===== src/rtl/dsp_wdata_channel.sv =====
// ---------------------------------------------------------------------------
// dsp_wdata_channel
//
// Write-data dispatcher on the slave-interface side of the interconnect.
// Master W beats are buffered in a FIFO; each burst is steered to the slave
// selected by the AW dispatcher. When the WLAST beat is accepted by the
// slave, a one-cycle pulse tells the AW dispatcher to pop its routing entry.
//
// Ports:
//   ACLK_i              clock
//   ARESET_i            synchronous, active-high reset
//   m_W*_i / m_WREADY_o master W channel (data, strobes, last, valid/ready)
//   sa_W*_o             per-slave W channel, flattened with slave 0 in LSBs;
//                       data/strb/last are broadcast, only WVALID is steered
//   sa_WREADY_i         per-slave ready
//   dsp_AW_slv_id_i     target slave of the oldest pending AW
//   dsp_AW_disable_i    high when no AW route is pending
//   dsp_AW_shift_en_o   pulse: pop the AW routing entry
//
// Optional feature (macro DSP_WDATA_LEN_CHECK_EN):
//   dsp_AW_len_i        AWLEN of the routed burst, sampled on IDLE->BURST
//   wlast_err_o         sticky flag: WLAST position disagrees with AWLEN
// ---------------------------------------------------------------------------
module dsp_wdata_channel #(
    parameter int unsigned SLV_AMT         = 2,
    parameter int unsigned DATA_WIDTH      = 32,
    parameter int unsigned SLV_ID_W        = (SLV_AMT > 1) ? $clog2(SLV_AMT) : 1,
    parameter int unsigned DSP_WDATA_DEPTH = 16
) (
    input  logic                               ACLK_i,
    input  logic                               ARESET_i,
    input  logic [DATA_WIDTH-1:0]              m_WDATA_i,
    input  logic [DATA_WIDTH/8-1:0]            m_WSTRB_i,
    input  logic                               m_WLAST_i,
    input  logic                               m_WVALID_i,
    output logic                               m_WREADY_o,
    output logic [DATA_WIDTH*SLV_AMT-1:0]      sa_WDATA_o,
    output logic [(DATA_WIDTH/8)*SLV_AMT-1:0]  sa_WSTRB_o,
    output logic [SLV_AMT-1:0]                 sa_WLAST_o,
    output logic [SLV_AMT-1:0]                 sa_WVALID_o,
    input  logic [SLV_AMT-1:0]                 sa_WREADY_i,
    input  logic [SLV_ID_W-1:0]                dsp_AW_slv_id_i,
    input  logic                               dsp_AW_disable_i,
    output logic                               dsp_AW_shift_en_o
`ifdef DSP_WDATA_LEN_CHECK_EN
    ,
    input  logic [7:0]                         dsp_AW_len_i,
    output logic                               wlast_err_o
`endif
);

    localparam int unsigned StrbW  = DATA_WIDTH / 8;
    localparam int unsigned PtrW   = $clog2(DSP_WDATA_DEPTH);
    localparam int unsigned EntryW = DATA_WIDTH + StrbW + 1;

    typedef enum logic {
        StIdle,
        StBurst
    } state_e;

    logic [EntryW-1:0]     mem [DSP_WDATA_DEPTH];
    logic [PtrW:0]         wr_ptr;
    logic [PtrW:0]         rd_ptr;
    state_e                state;
    logic [SLV_ID_W-1:0]   cur_slv;

    logic                  full;
    logic                  empty;
    logic                  push;
    logic                  pop;
    logic [EntryW-1:0]     head;
    logic [DATA_WIDTH-1:0] head_data;
    logic [StrbW-1:0]      head_strb;
    logic                  head_last;

    // FIFO status: pointers carry a wrap bit above the index bits.
    assign full  = (wr_ptr[PtrW] != rd_ptr[PtrW]) &&
                   (wr_ptr[PtrW-1:0] == rd_ptr[PtrW-1:0]);
    assign empty = (wr_ptr == rd_ptr);

    // Ready depends only on FIFO state and reset, never on slave readiness.
    assign m_WREADY_o = ~full & ~ARESET_i;
    assign push       = m_WVALID_i & m_WREADY_o;

    assign head      = mem[rd_ptr[PtrW-1:0]];
    assign head_data = head[EntryW-1 -: DATA_WIDTH];
    assign head_strb = head[StrbW:1];
    assign head_last = head[0];

    assign sa_WDATA_o = {SLV_AMT{head_data}};
    assign sa_WSTRB_o = {SLV_AMT{head_strb}};
    assign sa_WLAST_o = {SLV_AMT{head_last}};

    // Steer valid to the latched slave only; an out-of-range index matches no
    // slot, so nothing is offered and the FIFO stalls.
    always_comb begin
        sa_WVALID_o = '0;
        pop         = 1'b0;
        for (int i = 0; i < int'(SLV_AMT); i++) begin
            if (state == StBurst && !empty && cur_slv == SLV_ID_W'(i)) begin
                sa_WVALID_o[i] = 1'b1;
                pop            = sa_WREADY_i[i];
            end
        end
    end

    assign dsp_AW_shift_en_o = pop & head_last;

    always_ff @(posedge ACLK_i) begin
        if (push) begin
            mem[wr_ptr[PtrW-1:0]] <= {m_WDATA_i, m_WSTRB_i, m_WLAST_i};
        end
    end

    always_ff @(posedge ACLK_i) begin
        if (ARESET_i) begin
            wr_ptr  <= '0;
            rd_ptr  <= '0;
            state   <= StIdle;
            cur_slv <= '0;
        end else begin
            if (push) begin
                wr_ptr <= wr_ptr + (PtrW+1)'(1);
            end
            if (pop) begin
                rd_ptr <= rd_ptr + (PtrW+1)'(1);
            end
            case (state)
                StIdle: begin
                    // Route acceptance does not wait for data in the FIFO.
                    if (!dsp_AW_disable_i) begin
                        cur_slv <= dsp_AW_slv_id_i;
                        state   <= StBurst;
                    end
                end
                StBurst: begin
                    if (dsp_AW_shift_en_o) begin
                        state <= StIdle;
                    end
                end
                default: state <= StIdle;
            endcase
        end
    end

`ifdef DSP_WDATA_LEN_CHECK_EN
    logic [7:0] beat_cnt;
    logic [7:0] burst_len;

    // beat_cnt holds the number of beats already accepted in this burst, so
    // the WLAST beat must arrive exactly when beat_cnt equals AWLEN.
    always_ff @(posedge ACLK_i) begin
        if (ARESET_i) begin
            beat_cnt    <= '0;
            burst_len   <= '0;
            wlast_err_o <= 1'b0;
        end else begin
            if (state == StIdle && !dsp_AW_disable_i) begin
                burst_len <= dsp_AW_len_i;
                beat_cnt  <= '0;
            end else if (pop) begin
                beat_cnt <= beat_cnt + 8'd1;
                if (head_last != (beat_cnt == burst_len)) begin
                    wlast_err_o <= 1'b1;
                end
            end
        end
    end
`endif

`ifndef SYNTHESIS
    localparam logic [SLV_ID_W:0] SlvAmtW = (SLV_ID_W+1)'(SLV_AMT);

    always @(posedge ACLK_i) begin
        if (!ARESET_i && state == StBurst) begin
            assert ({1'b0, cur_slv} < SlvAmtW)
            else $error("dsp_wdata_channel: routed slave index %0d out of range", cur_slv);
        end
    end
`endif

endmodule


===== config.mk =====
export PLATFORM = ihp-sg13g2
export DESIGN_NAME = dsp_wdata_channel
export DESIGN_NICKNAME = d
export VERILOG_FILES = /design/src/rtl/dsp_wdata_channel.sv
export SDC_FILE = /design/constraint.sdc
export NUM_CORES = 1
export LEC_CHECK = 0
export ABC_AREA = 1
export BUFFER_PORTS_ARGS = -buffer_cell sg13g2_buf_2
export CORE_ASPECT_RATIO = 0.8
export CORE_MARGIN = 24
export CORE_UTILIZATION = 50
export DETAILED_ROUTE_END_ITERATION = 8
export PLACE_DENSITY = 0.68
export SLEW_MARGIN = 20
export SYNTH_ARGS = -nofsm -noshare
export SYNTH_HDL_FRONTEND = slang
export SYNTH_SLANG_ARGS = --single-unit

===== constraint.sdc =====
create_clock -name ACLK_i -period 2.8 [get_ports ACLK_i]
set_input_delay 0 -clock ACLK_i [delete_from_list [all_inputs] [get_ports ACLK_i]]
set_output_delay 0 -clock ACLK_i [all_outputs]
set_load 0.02 [all_outputs]

==> results.md, run 1 <==
* Via count at approximately 26000
* Register area at around 30000 um2
* Clk sinks at 608
* RSZ-0062 raised after global routing: no
* DPL Wire Length at slightly above 90000 um
* WP data required at approximately 3.0 ns
* Antenna-violating nets left at 0
* P per Cell Area at around 320 nW/um2
* Failing checks: fanout limit
* Worst Hold Class: input port to flip-flop
* Synth-to-layout area growth at 14.2%
* P_leak at about 3.3 uW
* Clock-pin slew on the worst setup and hold paths at around 0.03 ns
* Wire per inst at approximately 27 um
* Area of the multi-input gates at ~21000 um2
* Post-synth top cells: nand2_1 (659), o21ai_1 (653), dfrbpq_1 (608)
* Largest area contributor in the netlist: dfrbpq_1
* Synthesized netlist cell count at between 3000 and 4000
* Die area at 150000 um2
* Worst Path Max Fanout at 8
* Peak supply drop at roughly 11 mV
* Sequential share of the synthesized area at a little over 50%
* Die width at 428 um
* Synthesized flop and latch total at between 600 and 700
* R2R Path Start: wr_ptr[0]
* DP Area at slightly above 60000 um2
* Reg-to-reg slack, setup at 0.23 ns
* ANT cells at 0
* TAP cells at 0
* GPL Wtd Cong at 0.508
* Most frequent cell after synthesis: nand2_1
* Layout Nets at 4575
* Crit end category: flip-flop
* Combinational Power Share at just under 6%
* FILL cells at 6141
* H-tree levels at 4
* FP Rows at 79
* First-pass GRT wire length at about 180000 um
* Critical path origin: wr_ptr[0]
* Status: finished with violations
* All-Layer GR Usage at a little over 10%
* Via density at between 5 and 6
* Highest Clock Rate at approximately 390 MHz
* Fin area at between 60000 and 70000 um2
* Worst Tran Pin Value at around 0.66 ns
* Initial core utilization at 50.9%
* Int Pwr at roughly 18000 uW
* Yosys Warn Count at 1
* Placeable core area at 113000 um2
* DRC viols at 0
* Vias in the first global route at around 26000
* FF-to-FF path depth at 15
* Crit path capture: mem[5][23]
* First DRT Iteration DRCs at about 1300
* # Post-CTS Setup Buffers at 0
* Slew Limit Fails at 0
* Count of cell types in the netlist at 28
* Final setup violation count at 0
* Final TNS setup at 0 ns
* TritonCTS clock tree: done
* CP Class: flip-flop to flip-flop
* Root Driver: buf_16
* Initial antenna violation count at 0
* Power share of the sequential group at around three fifths
* Deepest clock path buffer count at 3
* Congestion Overflow GR at 0
* I/O Pins at 122
* Die Y at roughly 350 um
* Rel. slew slack at 73.7%
* Share of layout cells above drive strength 1 at a little over a tenth
* Top FF cell, synth: dfrbpq_1
* CTS buffer count at slightly above 90
* Sw Share at about 17%
* I/O Buffers at 121
* Synth top area cells: dfrbpq_1 (52%), o21ai_1 (10%), nand2_1 (8.3%), nand3_1 (6.7%), nand2_2 (4.6%)
* Syn_area_per_cell at roughly 16 um2
* Share of the synthesized area in the top cell type at just over 50%
* CP arrival at 2.78 ns
* Max-cap check violation count at 0
* Min Clock Period, post-route at between 2 and 3 ns
* Routed WL at around 120000 um
* Cell Area, Synth at around 58000 um2
* Clk network pwr share at between 30% and 40%
* Tcrit/Tclk final at between 90% and 100%
* Pin count of the biggest net entering global routing at 17
* Count of final hold-check violations at 0
* Max-fanout violation count at 1
* Worst skew pair latency at 0.34 ns
* CP Launch Type: flip-flop
* R2R Path End: mem[5][23]
* Resize count post-CTS at 0
* Layout Skew at between 0.01 and 0.015 ns
* P_sw at around 3600 uW
* DRT Pass-1 Iters at 4
* # hold bufs at CTS at 45
[state kept, by name, summed over array words and instances, names as in the netlist, named ones only]
| signal | flops |
|---|---|
| state | 1 |
| rd_ptr | 5 |
| wr_ptr | 5 |
| mem | 592 |
| cur_slv | 1 |
[layout make-up]
cell class,instances,area share (%)
multi-input cells,2365,31.5
inverters,244,2.02
flip-flops and latches,608,45.2
repair buffers,611,7.85
tie cells,608,6.70
clock buffers,97,6.68
[power groups by stage]
stage / clock network (uW) / logic, uW / registers, uW
finish: 7670 / 1260 / 12400
global route: 8010 / 1420 / 12500
CTS: 7710 / 1260 / 12400
detailed placement: 0 / 1210 / 12500
global placement: 0 / 1190 / 12500
floorplan: 0 / 894 / 12500
[cell usage in the layout, fill, tap and decap left out, drive strengths merged, types with 17 or more instances in the layout]
cell,instances
dlygate4sd3,45
nand3,424
nand2b,90
dfrbpq,608
o21ai,653
a21oi,218
nand2,902
tiehi,608
buf,663
nor2,22
inv,244
and2,17
[per-layer routing]
metal | up-vias | routed length (um) | global-route usage [%]
Metal3 | 562 | 55800 | 17.4
Metal4 | 10 | 3990 | 0.129
Metal1 | 13500 | - | -
Metal5 | - | 69 | 0
Metal2 | 11500 | 61600 | 24.7
[worst min-delay path by stage]
stage / start / to / slack, ns / cells after the start
floorplan: dsp_AW_slv_id_i / cur_slv / 0.14 / 2
global placement: dsp_AW_slv_id_i / cur_slv / 0.21 / 3
detailed placement: dsp_AW_slv_id_i / cur_slv / 0.21 / 3
CTS: sa_WREADY_i[0] / rd_ptr[4] / 0.09 / 6
global route: sa_WREADY_i[0] / rd_ptr[4] / 0.14 / 6
finish: sa_WREADY_i[0] / rd_ptr[4] / 0.14 / 6
[kinds of logic (layout without fill, tap and decap cells)]
logic type	count (synthesis)	count (layout)	share of synthesized area, %
and+or+nand+nor	1474	1474	21.9
AOI/OAI and AO/OA	884	884	14.0
xor gates and xnor gates	7	7	0.176
DFF	608	608	51.6
other	1	608	0.0126
buffers and inverters	638	952	12.3
[worst max-delay path, stage by stage, from the launching register on]
cell and delay (ns):
dfrbpq_1 0.24, xnor2_1 0.13, nand2_2 0.05, nor2_2 0.04
a21oi_2 0.08, nand2_2 0.11, dlygate4sd3_1 0.44, nor2b_2 0.07
and2_1 0.22, buf_1 0.24, buf_1 0.19, buf_1 0.15
buf_1 0.14, buf_1 0.18, nand3_1 0.11, nand2_1 0.06
[metrics by stage]
stage / setup slack (ns) / utilization [%] / instances / hold WS [ns] / total power [uW]
after CTS: 0.259 / 58.1 / 4533 / 0.0904 / 21400
after global routing: 0.0785 / 58.1 / 4533 / 0.141 / 21900
after global placement: 0.766 / 53.6 / 4391 / 0.210 / 13700
final: 0.233 / 58.1 / 4533 / 0.143 / 21400
after floorplan: 1.44 / - / 4219 / 0.139 / 13400
after detailed placement: 0.678 / 53.6 / 4391 / 0.212 / 13700
No activity file was read; power rests on OpenSTA's default activity.
==> inputs of run 2 (changes only) <==
--- a/config.mk
+++ b/config.mk
@@ -12,6 +12,7 @@
 export CORE_UTILIZATION = 50
 export DETAILED_ROUTE_END_ITERATION = 8
 export PLACE_DENSITY = 0.68
+export RECOVER_POWER = 25
 export SLEW_MARGIN = 20
 export SYNTH_ARGS = -nofsm -noshare
 export SYNTH_HDL_FRONTEND = slang
==> run 2 against run 1 <==
Net effect:
- the run still ends with fanout limit unresolved
- combinational power barely moved
- final cell count did not move
- sequential share of layout area rose by 0.081 points
- critical endpoint unchanged
- largest cell class unchanged
==> results.md, run 2 (synthesis results as in run 1) <==
* Status: finished with violations
* Failing checks: fanout limit
* Clock-pin slew on the worst setup and hold paths at about 0.03 ns
* Initial antenna violation count at 0
* Root Driver: buf_16
* Max-fanout violation count at 1
* FP Rows at 79
* Min Clock Period, post-route at approximately 2.5 ns
* Finished Core Util at just under 60%
* GPL Wtd Cong at 0.508
* Max-cap check violation count at 0
* Worst skew pair latency at around 0.34 ns
* CP Launch Type: flip-flop
* Congestion Overflow GR at 0
* Most frequent cells in the layout: nand2_1 (673), o21ai_1 (653), dfrbpq_1 (608), tiehi (608), buf_1 (433)
* P per Cell Area at ~320 nW/um2
* P_leak at approximately 3.3 uW
* Pre-CTS WS at 0.678 ns
* RSZ-0062 raised after global routing: no
* Power share of the sequential group at ~58%
* Clk network pwr share at between 30% and 40%
* Tcrit/Tclk final at approximately nine tenths
* Peak supply drop at ~11 mV
* Layout Nets at 4575
* All-Layer GR Usage at 10.4%
* CTS buffer count at 93
* Count of final hold-check violations at 0
* Vias in the first global route at approximately 26000
* Initial core utilization at between 50% and 60%
* Share of layout cells above drive strength 1 at 10.2%
* H-tree levels at 4
* TAP cells at 0
* DR WL Metal3 at between 50000 and 60000 um
* Worst Tran Pin Value at between 0.5 and 0.6 ns
* CP arrival at roughly 2.8 ns
* Int Pwr at about 18000 uW
* Worst Hold Class: input port to flip-flop
* Die width at 428 um
* Antenna-violating nets left at 0
* WP data required at 3.02 ns
* WL Metal2 at about 62000 um
* Combinational Power Share at around 6%
* Commonest non-fill, non-tap cell in the layout: nand2_1
* Highest Clock Rate at between 300 and 400 MHz
* Pin count of the biggest net entering global routing at 17
* First-pass GRT wire length at 184000 um
* Sw Share at about 17%
* ANT cells at 0
* Final setup violation count at 0
* CP Class: flip-flop to flip-flop
* I/O Pins at approximately 120
* Die area at about 150000 um2
* Synth-to-layout area growth at 14.0%
* Metal4 Wirelength at between 3000 and 4000 um
* Layout Skew at about 0.013 ns
* DRC viols at 0
* Clk sinks at 608
* DPL Wire Length at a little over 90000 um
* Wire per inst at 26.8 um
* Critical path origin: wr_ptr[0]
* Worst Path Max Fanout at 8
* Rel. slew slack at ~77%
* P_sw at about 3600 uW
* Crit end category: flip-flop
* Via count at 25600
* R2R Path Start: wr_ptr[0]
* Final Worst Setup Slack at around 0.26 ns
* DRT Pass-1 Iters at 5
* I/O Buffers at 121
* TritonCTS clock tree: done
* Routed WL at about 120000 um
* Die Y at about 350 um
* Max reg flops at a little under 600
* Via density at 5.64
* Placeable core area at approximately 110000 um2
* Hold Path Origin: sa_WREADY_i[0]
* Final TNS setup at 0 ns
* First DRT Iteration DRCs at ~1400
* Deepest clock path buffer count at 3
* Slew Limit Fails at 0
==> run 2: cell types whose count changed in the layout (fill, tap and decap cells not counted) <==
cell	previous run	this run
nor3_2	2	0
nor3_1	4	6
buf_4	3	1
buf_1	420	433
nand2_2	243	229
buf_2	140	130
nor2_2	1	0
buf_8	3	2
nand2_1	659	673
nor2_1	21	22
==> run 2: power by group through the flow <==
stage | Clock (uW) | Combinational [uW] | Sequential [uW]
CTS | 7710 | 1260 | 12400
detailed placement | 0 | 1210 | 12500
finish | 7670 | 1260 | 12400
global route | 8010 | 1420 | 12500
floorplan | 0 | 894 | 12500
global placement | 0 | 1190 | 12500
==> run 2: path summary, 6_finish.rpt <==
path         slack [ns]         end  cells past startpoint
min                0.15   rd_ptr[4]                      6
min reg2reg        0.28  mem[13][2]                      2
max reg2reg        0.26  mem[5][23]                     15
max                0.26  mem[5][23]                     15
==> run 2: repair_timing <==
action                                 in CTS  in global routing
resized for setup                           0                  0
setup buffers                               0                  0
endpoints found under the hold margin     319                  0
hold buffers                               45                  0
==> run 2: per-layer routing <==
metal	track usage, %	share of wire [%]	vias to the layer above
Metal2	24.7	51	11600
Metal3	17.4	46	504
Metal1	-	-	13500
Metal5	0	0.023	-
Metal4	0.129	2.7	6
==> run 2: worst max-delay path: stages, from the launching register on <==
cell           delay, ns
dfrbpq_1            0.22
xnor2_1             0.13
nand2_2             0.04
nor2_1              0.06
a21oi_2             0.08
nand2_2             0.10
dlygate4sd3_1       0.43
nor2b_2             0.07
and2_1              0.22
buf_1               0.25
buf_1               0.20
buf_1               0.15
buf_1               0.14
buf_1               0.18
nand3_1             0.11
nand2_1             0.06
==> run 2: area by class of cell <==
type,instances,area [um2]
tie,608,4410
multi-input combinational,2365,20700
timing repair buffer,611,5120
fill,6160,47600
inverter,244,1330
sequential,608,29800
clock buffer,97,4400
==> run 2: per-stage QoR <==
stage	area (um2)	power [uW]	std cells	hold WS, ns
after global routing	65700	21900	4533	0.141
after global placement	60700	13700	4391	0.210
after detailed placement	60700	13700	4391	0.212
final	65700	21400	4533	0.149
after CTS	65900	21400	4533	0.0904
after floorplan	62100	13400	4219	0.139
==> inputs of run 3 (changes only) <==
==> constraint.sdc (replaced) <==
create_clock -name ACLK_i -period 2.6 [get_ports ACLK_i]
set_input_delay 0 -clock ACLK_i [delete_from_list [all_inputs] [get_ports ACLK_i]]
set_output_delay 0 -clock ACLK_i [all_outputs]
set_load 0.02 [all_outputs]
==> run 3 against run 2 <==
Net effect:
- worst setup slack got worse by 0.044 ns
- die area unchanged
- critical endpoint is now mem[9][24]
- final cell count increased by 0.11%
- combinational power increased by 8%
- design area increased by 0.17%
- maximum frequency increased by 6.5%
- highest routed layer unchanged
- largest cell class unchanged
- global-route usage about the same
- the run still ends with fanout limit unresolved
==> results.md, run 3 (synthesis results as in run 1) <==
* Layout Nets at around 4600
* ANT cells at 0
* CTS buffer count at 93
* WP data required at about 2.8 ns
* Final setup violation count at 0
* Share of layout cells above drive strength 1 at around a tenth
* Synth-to-layout area growth at 14.2%
* P per Cell Area at about 350 nW/um2
* Commonest non-fill, non-tap cell in the layout: nand2_1
* H-tree levels at 4
* P_leak at ~3.3 uW
* Pin count of the biggest net entering global routing at 17
* Combinational Power Share at 5.9%
* Clk network pwr share at between 30% and 40%
* Die width at roughly 430 um
* TAP cells at 0
* Worst-path cell chain: xnor2_1 -> nand2_1 -> nor2_2 -> a21oi_2 -> nand2_2 -> dlygate4sd3_1 -> nor2b_2 -> and2_1 -> buf_2 -> buf_1 -> buf_1 -> buf_2 -> nand3_1 -> nand2_1
* Max reg flops at a little under 600
* Root Driver: buf_16
* I/O Pins at roughly 120
* FILL cells at 6114
* Hold Crit Endpoint: rd_ptr[4]
* Peak supply drop at between 10 and 15 mV
* Congestion Overflow GR at 0
* Fin Hold WS at ~0.16 ns
* I/O Buffers at around 120
* Via density at approximately 5.7
* Routed WL at ~120000 um
* Crit end category: flip-flop
* Min Clock Period, post-route at ~2.4 ns
* Initial antenna violation count at 0
* Deepest clock path buffer count at 3
* Most frequent cells in the layout: nand2_1 (669), o21ai_1 (653), dfrbpq_1 (608), tiehi (608), nand3_1 (424)
* R2R Path End: mem[9][24]
* Status: finished with violations
* GPL Wtd Cong at approximately 0.51
* CP top delay family: buffers and inverters
* Slew Limit Fails at 0
* R2R Path Start: rd_ptr[0]
* CP Class: flip-flop to flip-flop
* DRC viols at 0
* Clk sinks at about 610
* Worst skew pair latency at ~0.33 ns
* Hold Crit Depth at 6
* CP arrival at ~2.6 ns
* Die area at 150000 um2
* CP bufs+invs at 5
* Vias in the first global route at between 20000 and 30000
* First DRT Iteration DRCs at approximately 1300
* Worst Tran Pin Value at approximately 0.43 ns
* Layout Skew at 0.00765 ns
* Sw Share at between 15 and 20%
* FF-to-FF path depth at 14
* Count of final hold-check violations at 0
* Initial core utilization at 50.9%
* P_sw at 3860 uW
* Final TNS setup at 0 ns
* Total chip power at roughly 23000 uW
* Via count at roughly 26000
* Power share of the sequential group at between 50% and 60%
* RSZ-0062 raised after global routing: no
* TritonCTS clock tree: done
* CP max stage delay at between 0.4 and 0.5 ns
* Placeable core area at roughly 110000 um2
* Antenna-violating nets left at 0
* FP Rows at 79
* Clock-pin slew on the worst setup and hold paths at ~0.030 ns
* Tcrit/Tclk final at about nine tenths
* Highest Clock Rate at between 400 and 500 MHz
* Worst Hold Class: input port to flip-flop
* CP Launch Type: flip-flop
* Max-fanout violation count at 1
* Int Pwr at 19100 uW
* Hold Path Origin: sa_WREADY_i[0]
* Finished Core Util at between 50% and 60%
* Wire per inst at ~27 um
* Reg-to-reg slack, setup at approximately 0.21 ns
* All-Layer GR Usage at around a tenth
* Failing checks: fanout limit
* Worst Path Max Fanout at 8
* Max-cap check violation count at 0
* DPL Wire Length at between 90000 and 100000 um
* DRT Pass-1 Iters at 5
* Die Y at roughly 350 um
* CP max stage cell: dlygate4sd3_1
* First-pass GRT wire length at around 180000 um
* Rel. slew slack at 82.7%
-- run 3: changes by cell type in the layout (fill, tap and decap cells not counted), sizes merged --
cell | previous run | this run
buf | 663 | 668
-- run 3: cell type report --
class	count	area [um2]	share of cell area, %
Timing Repair Buffer	616	5210	7.92
Tie cell	608	4410	6.70
Sequential cell	608	29800	45.2
Inverter	244	1330	2.02
Multi-Input combinational cell	2365	20700	31.5
Clock buffer	97	4400	6.68
-- run 3: through the flow --
stage / worst slack (ns) / instance area (um2) / instances
detailed placement: 0.531 / 60800 / 4396
finish: 0.212 / 65900 / 4538
global placement: 0.661 / 60800 / 4396
CTS: 0.117 / 66000 / 4538
floorplan: 1.24 / 62100 / 4219
global route: 0.0441 / 65900 / 4538
-- run 3: worst max-delay path by stage --
| stage | start | endpoint | slack, ns | depth (start not counted) |
|---|---|---|---|---|
| 4_1_cts | wr_ptr[3] | mem[9][24] | 0.12 | 14 |
| 6_report | rd_ptr[0] | mem[9][24] | 0.21 | 14 |
| 3_3_place_gp | wr_ptr[0] | mem[5][24] | 0.66 | 13 |
| 5_1_grt | rd_ptr[0] | mem[9][24] | 0.04 | 14 |
| 3_5_place_dp | wr_ptr[0] | mem[9][24] | 0.53 | 13 |
| 2_1_floorplan | wr_ptr[0] | mem[10][32] | 1.24 | 13 |
-- run 3: tightest hold or removal path: stages --
cell	delay, ns
buf_2	0.06
nand4_1	0.04
nand2_1	0.07
buf_1	0.17
nand2_1	0.06
a21oi_1	0.06
-- run 3: timing repair --
item                                    CTS  global route
gates resized for setup                   0             2
setup buffers                             0             0
endpoints found under the setup margin    0             8
hold endpoints to repair                312             0
hold buffers                             45             0
-- run 3: power by group through the flow --
stage | logic, uW | registers [uW] | clock network [uW]
after global placement | 1290 | 13500 | 0
final | 1360 | 13400 | 8230
after floorplan | 962 | 13400 | 0
after CTS | 1370 | 13400 | 8270
after global routing | 1530 | 13400 | 8610
after detailed placement | 1310 | 13500 | 0
-- run 3: routing by layer --
metal / vias up / global-route usage (%) / wire length, um
Metal1: 13500 / - / -
Metal3: 506 / 17.8 / 57100
Metal4: 2 / 0.123 / 3490
Metal5: - / 0 / 1
Metal2: 11800 / 24.1 / 61500
